--- src/rtl/ntt_pkg.sv ---
// Shared definitions for the NTT butterfly datapath: mode encoding,
// default modulus and the Barrett constant helper.
package ntt_pkg;

    typedef enum logic {
        MODE_CT = 1'b0,   // Cooley-Tukey (forward NTT)
        MODE_GS = 1'b1    // Gentleman-Sande (inverse NTT)
    } bfly_mode_e;

    // 2^32 - 2^20 + 1
    localparam longint unsigned Q_DEFAULT = 64'd4293918721;

    // Barrett constant floor(2^(2*dw) / q); elaboration-time only
    function automatic logic [127:0] calc_mu(input logic [63:0] q, input int unsigned dw);
        logic [127:0] num;
        num = 128'd1 << (2 * dw);
        return num / {64'd0, q};
    endfunction

endpackage

--- src/rtl/mod_mul_barrett.sv ---
// Three-stage modular multiplier p = (a * b) mod Q using Barrett reduction.
// Stage A forms the full product, stage B the quotient estimate, stage C
// subtracts q*Q and applies up to two corrections (estimate is short by <= 2).
module mod_mul_barrett
    import ntt_pkg::*;
#(
    parameter int unsigned   DW = 32,
    parameter logic [DW-1:0] Q  = DW'(Q_DEFAULT),
    parameter logic [DW:0]   MU = (DW+1)'(calc_mu(64'(Q), DW))
) (
    input  logic          clk,
    input  logic          en,
    input  logic [DW-1:0] a,
    input  logic [DW-1:0] b,
    output logic [DW-1:0] p
);

    logic [2*DW-1:0] prod_s1;
    logic [DW:0]     q_s2;
    logic [DW+1:0]   plo_s2;

    logic [2*DW+1:0] qmul;
    logic [DW:0]     q_est;
    logic [DW+1:0]   qq;
    logic [DW+1:0]   r0;
    logic [DW+1:0]   r1;
    logic [DW+1:0]   r2;

    // Quotient estimate and remainder correction
    always_comb begin
        qmul  = (2*DW+2)'(prod_s1[2*DW-1:DW-1]) * (2*DW+2)'(MU);
        q_est = (DW+1)'(qmul >> (DW + 1));
        // remainder is < 3Q, so only the low DW+2 bits of q*Q matter
        qq    = (DW+2)'(q_s2) * (DW+2)'(Q);
        r0    = plo_s2 - qq;
        r1    = (r0 >= (DW+2)'(Q)) ? r0 - (DW+2)'(Q) : r0;
        r2    = (r1 >= (DW+2)'(Q)) ? r1 - (DW+2)'(Q) : r1;
    end

    // Pipeline registers, held when the enclosing pipeline stalls
    always_ff @(posedge clk) begin
        if (en) begin
            prod_s1 <= (2*DW)'(a) * (2*DW)'(b);
            q_s2    <= q_est;
            plo_s2  <= prod_s1[DW+1:0];
            p       <= r2[DW-1:0];
        end
    end

endmodule

--- src/rtl/ntt_bfly_pipe.sv ---
// Five-stage pipelined NTT/INTT butterfly with valid/ready handshake.
// Stage 1 prepares operands (and the GS difference), stages 2-4 are the
// Barrett multiplier with a delay-matched side path, stage 5 combines.
module ntt_bfly_pipe
    import ntt_pkg::*;
#(
    parameter int unsigned   DW = 32,
    parameter logic [DW-1:0] Q  = DW'(Q_DEFAULT),
    parameter logic [DW:0]   MU = (DW+1)'(calc_mu(64'(Q), DW)),
    parameter int unsigned   TW = 8
) (
    input  logic          clk,
    input  logic          rst,
    input  logic          in_valid,
    output logic          in_ready,
    input  logic          in_mode,
    input  logic [DW-1:0] in_x,
    input  logic [DW-1:0] in_y,
    input  logic [DW-1:0] in_w,
    input  logic [TW-1:0] in_tag,
    output logic          out_valid,
    input  logic          out_ready,
    output logic [DW-1:0] out_x,
    output logic [DW-1:0] out_y,
    output logic [TW-1:0] out_tag,
    output logic          out_err
);

    logic adv;
    logic [4:1] v;

    bfly_mode_e    mode_d [1:4];
    logic          err_d  [1:4];
    logic [TW-1:0] tag_d  [1:4];
    logic [DW-1:0] pass_d [1:4];
    logic [DW-1:0] ma_s1;
    logic [DW-1:0] mb_s1;
    logic [DW-1:0] prod;

    logic [DW:0]   sum_w;
    logic [DW:0]   dif_w;
    logic [DW-1:0] sum_r;
    logic [DW-1:0] dif_r;
    logic          err_in;

    logic [DW:0]   ex_w;
    logic [DW:0]   ey_w;
    logic [DW-1:0] ex_r;
    logic [DW-1:0] ey_r;

    assign adv      = !out_valid | out_ready;
    assign in_ready = adv;

    // Stage-1 add/sub with a single conditional correction and range check
    always_comb begin
        sum_w  = {1'b0, in_x} + {1'b0, in_y};
        dif_w  = {1'b0, in_x} - {1'b0, in_y};
        sum_r  = DW'((sum_w >= {1'b0, Q}) ? sum_w - {1'b0, Q} : sum_w);
        dif_r  = DW'(dif_w[DW] ? dif_w + {1'b0, Q} : dif_w);
        err_in = (in_x >= Q) | (in_y >= Q) | (in_w >= Q);
    end

    // Stage-5 combine of the delayed side path with the product
    always_comb begin
        ex_w = {1'b0, pass_d[4]} + {1'b0, prod};
        ey_w = {1'b0, pass_d[4]} - {1'b0, prod};
        ex_r = DW'((ex_w >= {1'b0, Q}) ? ex_w - {1'b0, Q} : ex_w);
        ey_r = DW'(ey_w[DW] ? ey_w + {1'b0, Q} : ey_w);
    end

    mod_mul_barrett #(
        .DW (DW),
        .Q  (Q),
        .MU (MU)
    ) u_mul (
        .clk (clk),
        .en  (adv),
        .a   (ma_s1),
        .b   (mb_s1),
        .p   (prod)
    );

    // Stage valid bits: the only control state
    always_ff @(posedge clk) begin
        if (rst) begin
            v <= '0;
        end else if (adv) begin
            v <= {v[3:1], in_valid};
        end
    end

    // Unreset datapath: operand select at stage 1, side path delayed to match the multiplier
    always_ff @(posedge clk) begin
        if (adv) begin
            mode_d[1] <= bfly_mode_e'(in_mode);
            err_d[1]  <= err_in;
            tag_d[1]  <= in_tag;
            mb_s1     <= in_w;
            if (bfly_mode_e'(in_mode) == MODE_GS) begin
                pass_d[1] <= sum_r;
                ma_s1     <= dif_r;
            end else begin
                pass_d[1] <= in_x;
                ma_s1     <= in_y;
            end
            for (int unsigned i = 2; i <= 4; i++) begin
                mode_d[i] <= mode_d[i-1];
                err_d[i]  <= err_d[i-1];
                tag_d[i]  <= tag_d[i-1];
                pass_d[i] <= pass_d[i-1];
            end
        end
    end

    // Output register stage, reset to zero
    always_ff @(posedge clk) begin
        if (rst) begin
            out_valid <= 1'b0;
            out_x     <= '0;
            out_y     <= '0;
            out_tag   <= '0;
            out_err   <= 1'b0;
        end else if (adv) begin
            out_valid <= v[4];
            if (v[4]) begin
                out_tag <= tag_d[4];
                out_err <= err_d[4];
                if (mode_d[4] == MODE_GS) begin
                    out_x <= pass_d[4];
                    out_y <= prod;
                end else begin
                    out_x <= ex_r;
                    out_y <= ey_r;
                end
            end
        end
    end

endmodule

--- config.mk ---
export PLATFORM = asap7
export DESIGN_NAME = ntt_bfly_pipe
export DESIGN_NICKNAME = d
export VERILOG_FILES = /design/src/rtl/ntt_pkg.sv /design/src/rtl/mod_mul_barrett.sv /design/src/rtl/ntt_bfly_pipe.sv
export SDC_FILE = /design/constraint.sdc
export NUM_CORES = 2
export LEC_CHECK = 0
export BUFFER_PORTS_ARGS = -buffer_cell BUFx2_ASAP7_75t_R
export CAP_MARGIN = 20
export CORE_UTILIZATION = 55
export CORNER = TC
export CTS_CLUSTER_DIAMETER = 40
export CTS_CLUSTER_SIZE = 12
export DETAILED_ROUTE_END_ITERATION = 8
export GPL_TIMING_DRIVEN = 0
export HOLD_SLACK_MARGIN = 6.0
export PLACE_DENSITY = 0.72
export SKIP_LAST_GASP = 1
export SLEW_MARGIN = 15
export SYNTH_ARGS = -nofsm -noshare
export SYNTH_HDL_FRONTEND = slang
export SYNTH_HIERARCHICAL = 1
export SYNTH_MINIMUM_KEEP_SIZE = 0
export SYNTH_SLANG_ARGS = --single-unit
--- constraint.sdc ---
# times in ps, capacitances in fF
create_clock -name clk -period 1400 [get_ports clk]
set_input_delay 140 -clock clk [delete_from_list [all_inputs] [get_ports clk]]
set_output_delay 140 -clock clk [all_outputs]
set_load 1 [all_outputs]
--- asap7_excerpts/config.mk ---
# Excerpt of asap7/config.mk
# A value set with ?= is a default, which the design's own settings replace.
export DONT_USE_CELLS          = *x1p*_ASAP7* *xp*_ASAP7*
export DONT_USE_CELLS          += SDF* ICG*
export PLACE_DENSITY ?= 0.60
export MIN_ROUTING_LAYER       ?= M2
export MIN_CLK_ROUTING_LAYER   ?= M4
export MAX_ROUTING_LAYER       ?= M7
--- asap7_excerpts/tech.lef ---
# Excerpt of asap7/lef/asap7_tech_1x_201209.lef
LAYER M1
  TYPE ROUTING ;
  DIRECTION VERTICAL ;
  PITCH 0.036 ;
  WIDTH 0.018 ;
END M1
LAYER M2
  TYPE ROUTING ;
  DIRECTION HORIZONTAL ;
  WIDTH 0.018 ;
  PITCH 0.045 0.036 ;
END M2
LAYER M3
  TYPE ROUTING ;
  DIRECTION VERTICAL ;
  PITCH 0.036 ;
  WIDTH 0.018 ;
END M3
LAYER M4
  TYPE ROUTING ;
  DIRECTION HORIZONTAL ;
  PITCH 0.048 ;
  WIDTH 0.024 ;
END M4
LAYER M5
  TYPE ROUTING ;
  DIRECTION VERTICAL ;
  PITCH 0.048 ;
  WIDTH 0.024 ;
END M5
LAYER M6
  TYPE ROUTING ;
  DIRECTION HORIZONTAL ;
  PITCH 0.064 ;
  WIDTH 0.032 ;
END M6
LAYER M7
  TYPE ROUTING ;
  DIRECTION VERTICAL ;
  PITCH 0.064 ;
  WIDTH 0.032 ;
  TYPE ROUTING ;
  DIRECTION VERTICAL ;
END M7
# Excerpt of asap7/lef/asap7sc7p5t_28_R_1x_220121a.lef
SITE asap7sc7p5t
  CLASS CORE ;
  SIZE 0.054 BY 0.270 ;
END asap7sc7p5t
--- asap7_excerpts/setRC.tcl ---
# Excerpt of asap7/setRC.tcl
# kohm/um and fF/um, for estimates until the routed wires are extracted.
set_layer_rc -layer M2 -resistance 4.62311E-02 -capacitance 1.84542E-01
set_layer_rc -layer M3 -resistance 3.63251E-02 -capacitance 1.53955E-01
set_layer_rc -layer M4 -resistance 2.03083E-02 -capacitance 1.89434E-01
set_layer_rc -layer M5 -resistance 1.93005E-02 -capacitance 1.71593E-01
set_layer_rc -layer M6 -resistance 1.18619E-02 -capacitance 1.76146E-01
set_layer_rc -layer M7 -resistance 1.25311E-02 -capacitance 1.47030E-01
set_wire_rc -signal -resistance 3.23151E-02 -capacitance 1.73323E-01
set_wire_rc -clock -resistance 5.13971E-02 -capacitance 1.44549E-01
--- asap7_excerpts/cells.lib ---
/* Excerpt of the cell library that the flow read, with its values unchanged. Cells: for some kinds
   of gate, the type with the most instances after synthesis. It also covers part of the worst setup
   path after layout. Some of that path's arcs have their delay table, with only the index points
   near the path's slews and loads. Of an arc's conditions, only those that set its delay on the
   path are kept. The other tables are samples, cut to their first index points. Units and nominal
   conditions, the same in each file, are given once. Other cells, attributes and tables are
   omitted. */
/* asap7/lib/NLDM/asap7sc7p5t_INVBUF_RVT_TT_nldm_220122.lib.gz */
library (asap7sc7p5t_INVBUF_RVT_TT_nldm_211120) {
  delay_model : table_lookup;
  capacitive_load_unit (1,ff);
  leakage_power_unit : "1pW";
  time_unit : "1ps";
  voltage_unit : "1V";
  input_threshold_pct_fall : 50;
  input_threshold_pct_rise : 50;
  nom_temperature : 25;
  nom_voltage : 0.7;
  output_threshold_pct_fall : 50;
  output_threshold_pct_rise : 50;
  slew_lower_threshold_pct_fall : 10;
  slew_lower_threshold_pct_rise : 10;
  slew_upper_threshold_pct_fall : 90;
  slew_upper_threshold_pct_rise : 90;
  operating_conditions (PVT_0P7V_25C) {
    process : 1;
    temperature : 25;
    voltage : 0.7;
  }
  lu_table_template (delay_template_7x7_x1) {
    variable_1 : input_net_transition;
    variable_2 : total_output_net_capacitance;
  }
  cell (BUFx2_ASAP7_75t_R) {
    area : 0.0729;
    leakage_power () {
      value : 136.426;
    }
    pin (Y) {
      direction : output;
      function : "A";
      timing () {
        related_pin : "A";
        timing_sense : positive_unate;
        timing_type : combinational;
        cell_rise (delay_template_7x7_x1) {
          index_1 ("20, 40, 80");
          index_2 ("5.76, 11.52, 23.04, 46.08");
          values ( \
            "31.5351, 43.0399, 65.9169, 111.526", \
            "37.1229, 48.6769, 71.4952, 117.088", \
            "44.615, 56.2311, 79.1033, 124.755" \
          );
        }
      }
    }
    pin (A) {
      direction : input;
      capacitance : 0.534279;
    }
  }
  cell (INVx1_ASAP7_75t_R) {
    area : 0.04374;
    leakage_power () {
      value : 51.1588;
    }
    pin (Y) {
      direction : output;
      function : "!A";
      timing () {
        related_pin : "A";
        timing_sense : negative_unate;
        timing_type : combinational;
        cell_rise (delay_template_7x7_x1) {
          index_1 ("10, 20, 40");
          index_2 ("0.72, 1.44, 2.88, 5.76, 11.52");
          values ( \
            "8.69936, 11.6159, 17.3129, 28.738, 51.4415", \
            "11.5932, 15.2686, 21.1646, 32.4575, 55.0418", \
            "15.6899, 20.6986, 28.2361, 39.9619, 62.513" \
          );
        }
      }
    }
    pin (A) {
      direction : input;
      capacitance : 0.619928;
    }
  }
}
/* asap7/lib/NLDM/asap7sc7p5t_OA_RVT_TT_nldm_211120.lib.gz */
library (asap7sc7p5t_OA_RVT_TT_nldm_211120) {
  lu_table_template (delay_template_7x7_x1) {
    variable_1 : input_net_transition;
    variable_2 : total_output_net_capacitance;
  }
  cell (OA21x2_ASAP7_75t_R) {
    area : 0.10206;
    pin (Y) {
      direction : output;
      function : "(A1 * B) + (A2 * B)";
      timing () {
        related_pin : "A2";
        timing_sense : positive_unate;
        timing_type : combinational;
        cell_rise (delay_template_7x7_x1) {
          index_1 ("10, 20");
          index_2 ("1.44, 2.88");
          values ( \
            "21.9589, 25.6327", \
            "25.0815, 28.7889" \
          );
        }
      }
    }
    pin (A1) {
      direction : input;
      capacitance : 0.554684;
    }
    pin (A2) {
      direction : input;
      capacitance : 0.584891;
    }
    pin (B) {
      direction : input;
      capacitance : 0.572654;
    }
  }
}
/* asap7/lib/NLDM/asap7sc7p5t_SEQ_RVT_TT_nldm_220123.lib */
library (asap7sc7p5t_SEQ_RVT_TT_nldm_220123) {
  lu_table_template (delay_template_7x7) {
    variable_1 : input_net_transition;
    variable_2 : total_output_net_capacitance;
  }
  cell (DFFHQNx1_ASAP7_75t_R) {
    area : 0.2916;
    pin (QN) {
      direction : output;
      function : "IQN";
      timing () {
        related_pin : "CLK";
        timing_sense : non_unate;
        timing_type : rising_edge;
        cell_fall (delay_template_7x7) {
          index_1 ("10, 20");
          index_2 ("0.72, 1.44, 2.88");
          values ( \
            "47.1353, 52.3665, 60.6831", \
            "50.4067, 55.6394, 63.9543" \
          );
        }
      }
    }
    pin (CLK) {
      direction : input;
      capacitance : 0.474736;
    }
    pin (D) {
      direction : input;
      capacitance : 0.558822;
    }
    ff (IQN,IQNN) {
      clocked_on : "CLK";
      next_state : "!D";
    }
  }
}
/* asap7/lib/NLDM/asap7sc7p5t_SIMPLE_RVT_TT_nldm_211120.lib.gz */
library (asap7sc7p5t_SIMPLE_RVT_TT_nldm_211120) {
  lu_table_template (delay_template_7x7_x1) {
    variable_1 : input_net_transition;
    variable_2 : total_output_net_capacitance;
  }
  power_lut_template (power_template_7x7_x1) {
    variable_1 : input_transition_time;
    variable_2 : total_output_net_capacitance;
  }
  cell (AND2x2_ASAP7_75t_R) {
    area : 0.08748;
    leakage_power () {
      value : 149.786;
    }
    pin (Y) {
      direction : output;
      function : "(A * B)";
      internal_power () {
        related_pin : "B";
        rise_power (power_template_7x7_x1) {
          index_1 ("5, 10, 20");
          index_2 ("1.44, 2.88");
          values ( \
            "0.175097, 0.183024", \
            "0.171715, 0.179555", \
            "0.165623, 0.170173" \
          );
        }
      }
    }
    pin (A) {
      direction : input;
      capacitance : 0.483326;
    }
    pin (B) {
      direction : input;
      capacitance : 0.526322;
    }
  }
  cell (FAx1_ASAP7_75t_R) {
    area : 0.20412;
    leakage_power () {
      value : 212.189;
    }
    pin (CON) {
      direction : output;
      function : "(!A * !B) + (!A * !CI) + (!B * !CI)";
      timing () {
        related_pin : "A";
        timing_sense : negative_unate;
        timing_type : combinational;
        when : "(!B * CI)";
        cell_fall (delay_template_7x7_x1) {
          index_1 ("5, 10, 20, 40");
          index_2 ("0.72, 1.44");
          values ( \
            "14.7375, 18.9506", \
            "16.1809, 20.398", \
            "18.7123, 22.9261", \
            "22.7985, 27.4998" \
          );
        }
      }
      internal_power () {
        related_pin : "CI";
        when : "(!A * B)";
        rise_power (power_template_7x7_x1) {
          index_1 ("5, 10");
          index_2 ("0.72, 1.44, 2.88");
          values ( \
            "0.210659, 0.211477, 0.212252", \
            "0.209169, 0.209889, 0.210842" \
          );
        }
      }
    }
    pin (SN) {
      direction : output;
      function : "(A * B * !CI) + (A * !B * CI) + (!A * B * CI) + (!A * !B * !CI)";
    }
    pin (A) {
      direction : input;
      capacitance : 1.82696;
    }
    pin (B) {
      direction : input;
      capacitance : 1.99671;
    }
    pin (CI) {
      direction : input;
      capacitance : 1.49446;
    }
  }
  cell (XNOR2x2_ASAP7_75t_R) {
    area : 0.16038;
    leakage_power () {
      value : 236.537;
    }
    pin (Y) {
      direction : output;
      function : "(A * B) + (!A * !B)";
    }
    pin (A) {
      direction : input;
      capacitance : 0.972655;
    }
    pin (B) {
      direction : input;
      capacitance : 0.940348;
    }
  }
  cell (XOR2x2_ASAP7_75t_R) {
    area : 0.16038;
    pin (Y) {
      direction : output;
      function : "(A * !B) + (!A * B)";
      timing () {
        related_pin : "A";
        timing_sense : negative_unate;
        timing_type : combinational;
        when : "B";
        cell_rise (delay_template_7x7_x1) {
          index_1 ("5, 10, 20, 40, 80");
          index_2 ("1.44, 2.88");
          values ( \
            "32.1664, 35.9781", \
            "33.7981, 37.603", \
            "37.0541, 40.8184", \
            "42.2355, 46.0374", \
            "49.7168, 53.4988" \
          );
        }
      }
    }
    pin (A) {
      direction : input;
      capacitance : 0.920837;
    }
    pin (B) {
      direction : input;
      capacitance : 0.972031;
    }
  }
}
**Use of the excerpt's cells after synthesis**

Instances and area:

| cell | count | area of all instances (µm²) |
|---|---|---|
| INVx1 | 2241 | 98.021 |
| AND2x2 | 1448 | 126.671 |
| FAx1 | 1142 | 233.105 |
| XNOR2x2 | 680 | 109.058 |
| BUFx2 | 488 | 35.575 |
| DFFHQNx1 | 473 | 137.927 |
| OA21x2 | 408 | 41.640 |
| XOR2x2 | 313 | 50.199 |
| other types (53) | 3364 | 353.784 |
| all cells | 10557 | 1185.981 |

**Cell delays on the worst setup path of the routed design**

Loads are pin plus wire capacitance. Wire resistance can move a delay away from a plain table lookup.

- Path type: flip-flop to flip-flop
- Clock arrival at the launching flip-flop: 92.7 ps

Arc by arc:

| cell | arc | edges | wire delay to the input (ps) | slew at the input (ps) | fanout | load (fF) | arc delay (ps) |
|---|---|---|---|---|---|---|---|
| DFFHQNx1 | CLK -> QN | rise -> fall | 0.0 | 12.3 | 1 | 0.67 | 47.5 |
| INVx1 | A -> Y | fall -> rise | 0.0 | 17.9 | 2 | 4.38 | 25.7 |
| BUFx2 | A -> Y | rise -> rise | 1.6 | 43.6 | 8 | 6.66 | 39.2 |
| BUFx2 | A -> Y | rise -> rise | 0.9 | 34.8 | 10 | 11.83 | 45.5 |
| BUFx2 | A -> Y | rise -> rise | 2.2 | 60.5 | 10 | 8.98 | 47.0 |
| BUFx2 | A -> Y | rise -> rise | 0.7 | 45.4 | 10 | 14.47 | 54.0 |
| AND2x2 | B -> Y | rise -> rise | 1.4 | 71.6 | 1 | 1.99 | 35.9 |
| FAx1 | A -> CON | rise -> fall | 0.1 | 15.8 | 1 | 0.90 | 18.7 |
| INVx1 | A -> Y | fall -> rise | 0.1 | 25.0 | 1 | 1.84 | 18.4 |
| FAx1 | A -> SN | rise -> fall | 0.0 | 22.4 | 2 | 2.30 | 72.0 |
| XOR2x2 | A -> Y | fall -> rise | 0.3 | 72.1 | 1 | 2.13 | 50.0 |
| FAx1 | B -> SN | rise -> rise | 0.1 | 16.7 | 2 | 2.20 | 63.0 |
| (+13 left out) | -- | -- | -- | -- | -- | -- | -- |
| OA21x2 | A1 -> Y | fall -> fall | 0.4 | 21.2 | 4 | 4.90 | 34.5 |
| OA21x2 | A1 -> Y | fall -> fall | 2.0 | 25.7 | 3 | 3.08 | 32.7 |
| OA31x2 | A2 -> Y | fall -> fall | 0.5 | 17.4 | 4 | 3.74 | 31.9 |
| OAI21x1 | A1 -> Y | fall -> rise | 0.6 | 22.1 | 2 | 2.24 | 21.7 |
| AO21x1 | A2 -> Y | rise -> rise | 0.6 | 28.9 | 3 | 2.65 | 31.3 |
| AO221x1 | B1 -> Y | rise -> rise | 0.4 | 28.3 | 3 | 2.82 | 39.9 |
| AO221x1 | B1 -> Y | rise -> rise | 0.2 | 31.5 | 2 | 3.07 | 41.6 |
| NOR2x1 | B -> Y | rise -> fall | 0.6 | 33.9 | 3 | 2.38 | 22.0 |
| OA21x2 | A1 -> Y | fall -> fall | 0.2 | 24.6 | 2 | 1.97 | 29.9 |
| OA21x2 | A1 -> Y | fall -> fall | 0.1 | 13.4 | 1 | 1.09 | 25.1 |
| XOR2x2 | A -> Y | fall -> rise | 0.1 | 10.0 | 1 | 1.61 | 34.1 |
| OA21x2 | A2 -> Y | rise -> rise | 0.3 | 13.5 | 1 | 0.62 | 20.9 |

- Arrival time: 1434.4 ps
- Required time: 1474.6 ps
- Path slack: 40.1 ps

==> flow_metrics.tcl <==
set metrics [dict create \
    status "finished, final reports clean" \
    avgViaCountPerCell 7.89 \
    cpMostUsedCell "OA21x2" \
    synth_cell_types 61 \
    endpoint_kind "flop" \
    critPathMaxFanout 10 \
    cts_tree "built" \
    syn_to_final_growth_pct 3.83 \
    max-clock-path-buffers 3 \
    drt_iter0_drc 2072 \
    synth_top_area_share_pct 19.7 \
    timing.rr.end "u_mul/prod_s1[63]" \
    dp_hpwl_mm 26.7 \
    syn_inst 10600 \
    synth_comb_area_leader "simple AND/OR/NAND/NOR gates" \
    totalWireLength_mm 30.9 \
    maxSlewHeadroom_pct 38.3 \
    synthAdderAreaFrac_pct 22.1 \
    track_usage_pct 15.7 \
    htree_levels 2 \
    synthTopCellsByArea "FAx1 (20%), DFFHQNx1 (12%), AND2x2 (11%)" \
    synth-compound-area-share_pct 15.6 \
    ant_nets 0 \
    gp_congestion 0.655 \
    hold_viol 0 \
    grt-ovfl-total 0 \
    cts_root_buf "BUFx16f" \
    cap_viol_max_count 0 \
    synthSimpleGateAreaFrac_pct 25.4 \
    cts_sinks 473 \
    fin_area_um2 1230 \
    die_height_um 48.4 \
    ys_ff_latch 473 \
    numPortBuffers 147 \
    report.final.slew_viol_count 0 \
    hold_class "reg2reg" \
    final_common_cell "INVx1" \
    timing.fmax_mhz 735 \
    ys_seq_area_share_pct 11.6 \
    startpoint_type "flop" \
    hold_buffers 0 \
    cpMaxStageDelayCell "FAx1" \
    critPathKind "reg2reg" \
    cts_resized 0 \
    rows 171 \
    die_w_um 48.4 \
    io_pins 184 \
    antenna_cells 0 \
    tightest_slew_ps 198 \
    coreArea_um2 2140 \
    crit_start "ma_s1[1]" \
    skew_ps 14.4 \
    clk_latency_ps 98 \
    cp.arrival_ps 1434 \
    grt_pass1_vias 81800 \
    r2r_cells 36 \
    rsz0062_at_grt "true" \
    syn_nets 11800 \
    cpPeakStageDelay_ps 80 \
    clk_pin_slew_ps 12 \
    synthXorXnorAreaFrac_pct 13.7 \
    yosys.area.top_type "FAx1" \
    cp-endpoint "u_mul/prod_s1[63]" \
    reg2reg_slack_ps 40 \
    fill_cells 11300 \
    async_flop_share_pct 0 \
    synthFlopType "DFFHQNx1" \
    dieArea_um2 2350 \
    min_period_ps 1360 \
    cts_buffers 45 \
    yosys_warnings 35 \
    fin_crit_sh_pct 97.1 \
    grt_pass1_wl_mm 46.2 \
    firstDrtPassIters 5 \
    wl_per_cell_um 2.76 \
    nets 12000 \
    r2r_start "ma_s1[1]" \
    synth_area_um2 1190 \
    placed_cell_area_um2 1210 \
    num_vias 88300 \
    drc 0 \
    cp.required_ps 1475 \
    final_cell_mix "INVx1 (2,241), AND2x2 (1,448), FAx1 (1,142), XNOR2x2 (680), BUFx2 (635)" \
    setup-violations-final 0 \
    grt_max_degree 15 \
    syn_area_per_cell_um2 0.112 \
    layout-drive-gt1-share_pct 40.2 \
    start_util_pct 55.4 \
]
[registers in the layout, indices dropped and copies added, names as in the netlist, 8 cells and up]
name	cells
pass_d	128
u_mul/prod_s1	64
u_mul/plo_s2	34
u_mul/q_s2	33
ma_s1	32
mb_s1	32
out_x	32
out_y	32
tag_d	32
u_mul/p	32
out_tag	8
[final cells by class]
type | count | area (um^2) | area share [%]
well taps | 428 | 12.5 | 1.01
repair buffers | 164 | 12.2 | 0.991
flip-flops and latches | 473 | 138 | 11.2
plain buffers | 510 | 38.2 | 3.10
multi-input cells | 7328 | 912 | 74.0
inverters | 2246 | 98.3 | 7.99
clock buffers | 45 | 19.1 | 1.55
clock inverters | 4 | 1.66 | 0.135
[synth_stat cells (56+ instances only)]
master and n:
NOR2x1 326, XNOR2x2 680, XOR2x2 313, DFFHQNx1 473, BUFx2 488, FAx1 1142, OR2x2 244, INVx1 2241
AO21x1 423, AOI21x1 195, OAI21x1 102, AND2x2 1448, AO221x1 56, AND4x1 96, OR3x1 251, OR4x1 83
NAND2x1 471, OA211x2 172, MAJx2 220, OA21x2 408, AND3x1 286
[per-layer routing]
metal	share of wire (%)	global-route usage [%]	vias up	wire [um]
M1	-	-	30700	-
M2	31	34.9	49900	9660
M3	50	32.9	6978	15400
M4	16	5.78	769	4800
M5	3.2	2.93	26	996
M6	0.16	0.142	2	48
M7	0.026	0.0354	-	8
[per-stage QoR]
stage	hold WS [ps]	utilization [%]	TNS [ps]	instances	setup WS, ps
after floorplan	50.2	-	0	10600	62.1
after global placement	51.4	56.5	-1162	11100	-63.7
after detailed placement	52.0	56.5	-1198	11100	-65.8
after CTS	41.2	57.4	0	11200	6.12
after global routing	44.0	57.5	-2.33	11200	-2.33
final	43.3	57.5	0	11200	40.1
[worst max-delay path, delay by kind of cell, from the launching register on]
family	cells	cell delay, ps
buffers and inverters	8	265
flip-flops	1	47
XOR/XNOR	5	219
AND/OR/NAND/NOR	6	152
adder cells (fa/ha/maj)	5	271
AO/OA/AOI/OAI	12	371
[cell families after synthesis]
kind of cell,after synthesis
buf+inv,2756
simple gates,3340
compound gates,1614
fa+ha+maj,1363
flops,473
xor+xnor,1011
[worst min path at each step]
stage,cells after the start,start,slack (ps),end
floorplan,1,ma_s1[13],50,ma_s1[13]
global placement,1,tag_d[2][1],51,tag_d[3][1]
detailed placement,1,mode_d[0][1],52,mode_d[0][2]
CTS,1,pass_d[0][62],41,pass_d[0][94]
global route,1,pass_d[0][62],44,pass_d[0][94]
finish,1,pass_d[0][62],43,pass_d[0][94]
[timing repair]
action                                  in CTS  in global routing
endpoints found under the setup margin      32                 23
setup buffers                                2                 15
pin swaps                                    2                  9
endpoints found under the hold margin        0                  0
Power is not shown: default switching activity piles up to over one toggle a cycle in this logic, so the estimate is an artifact.
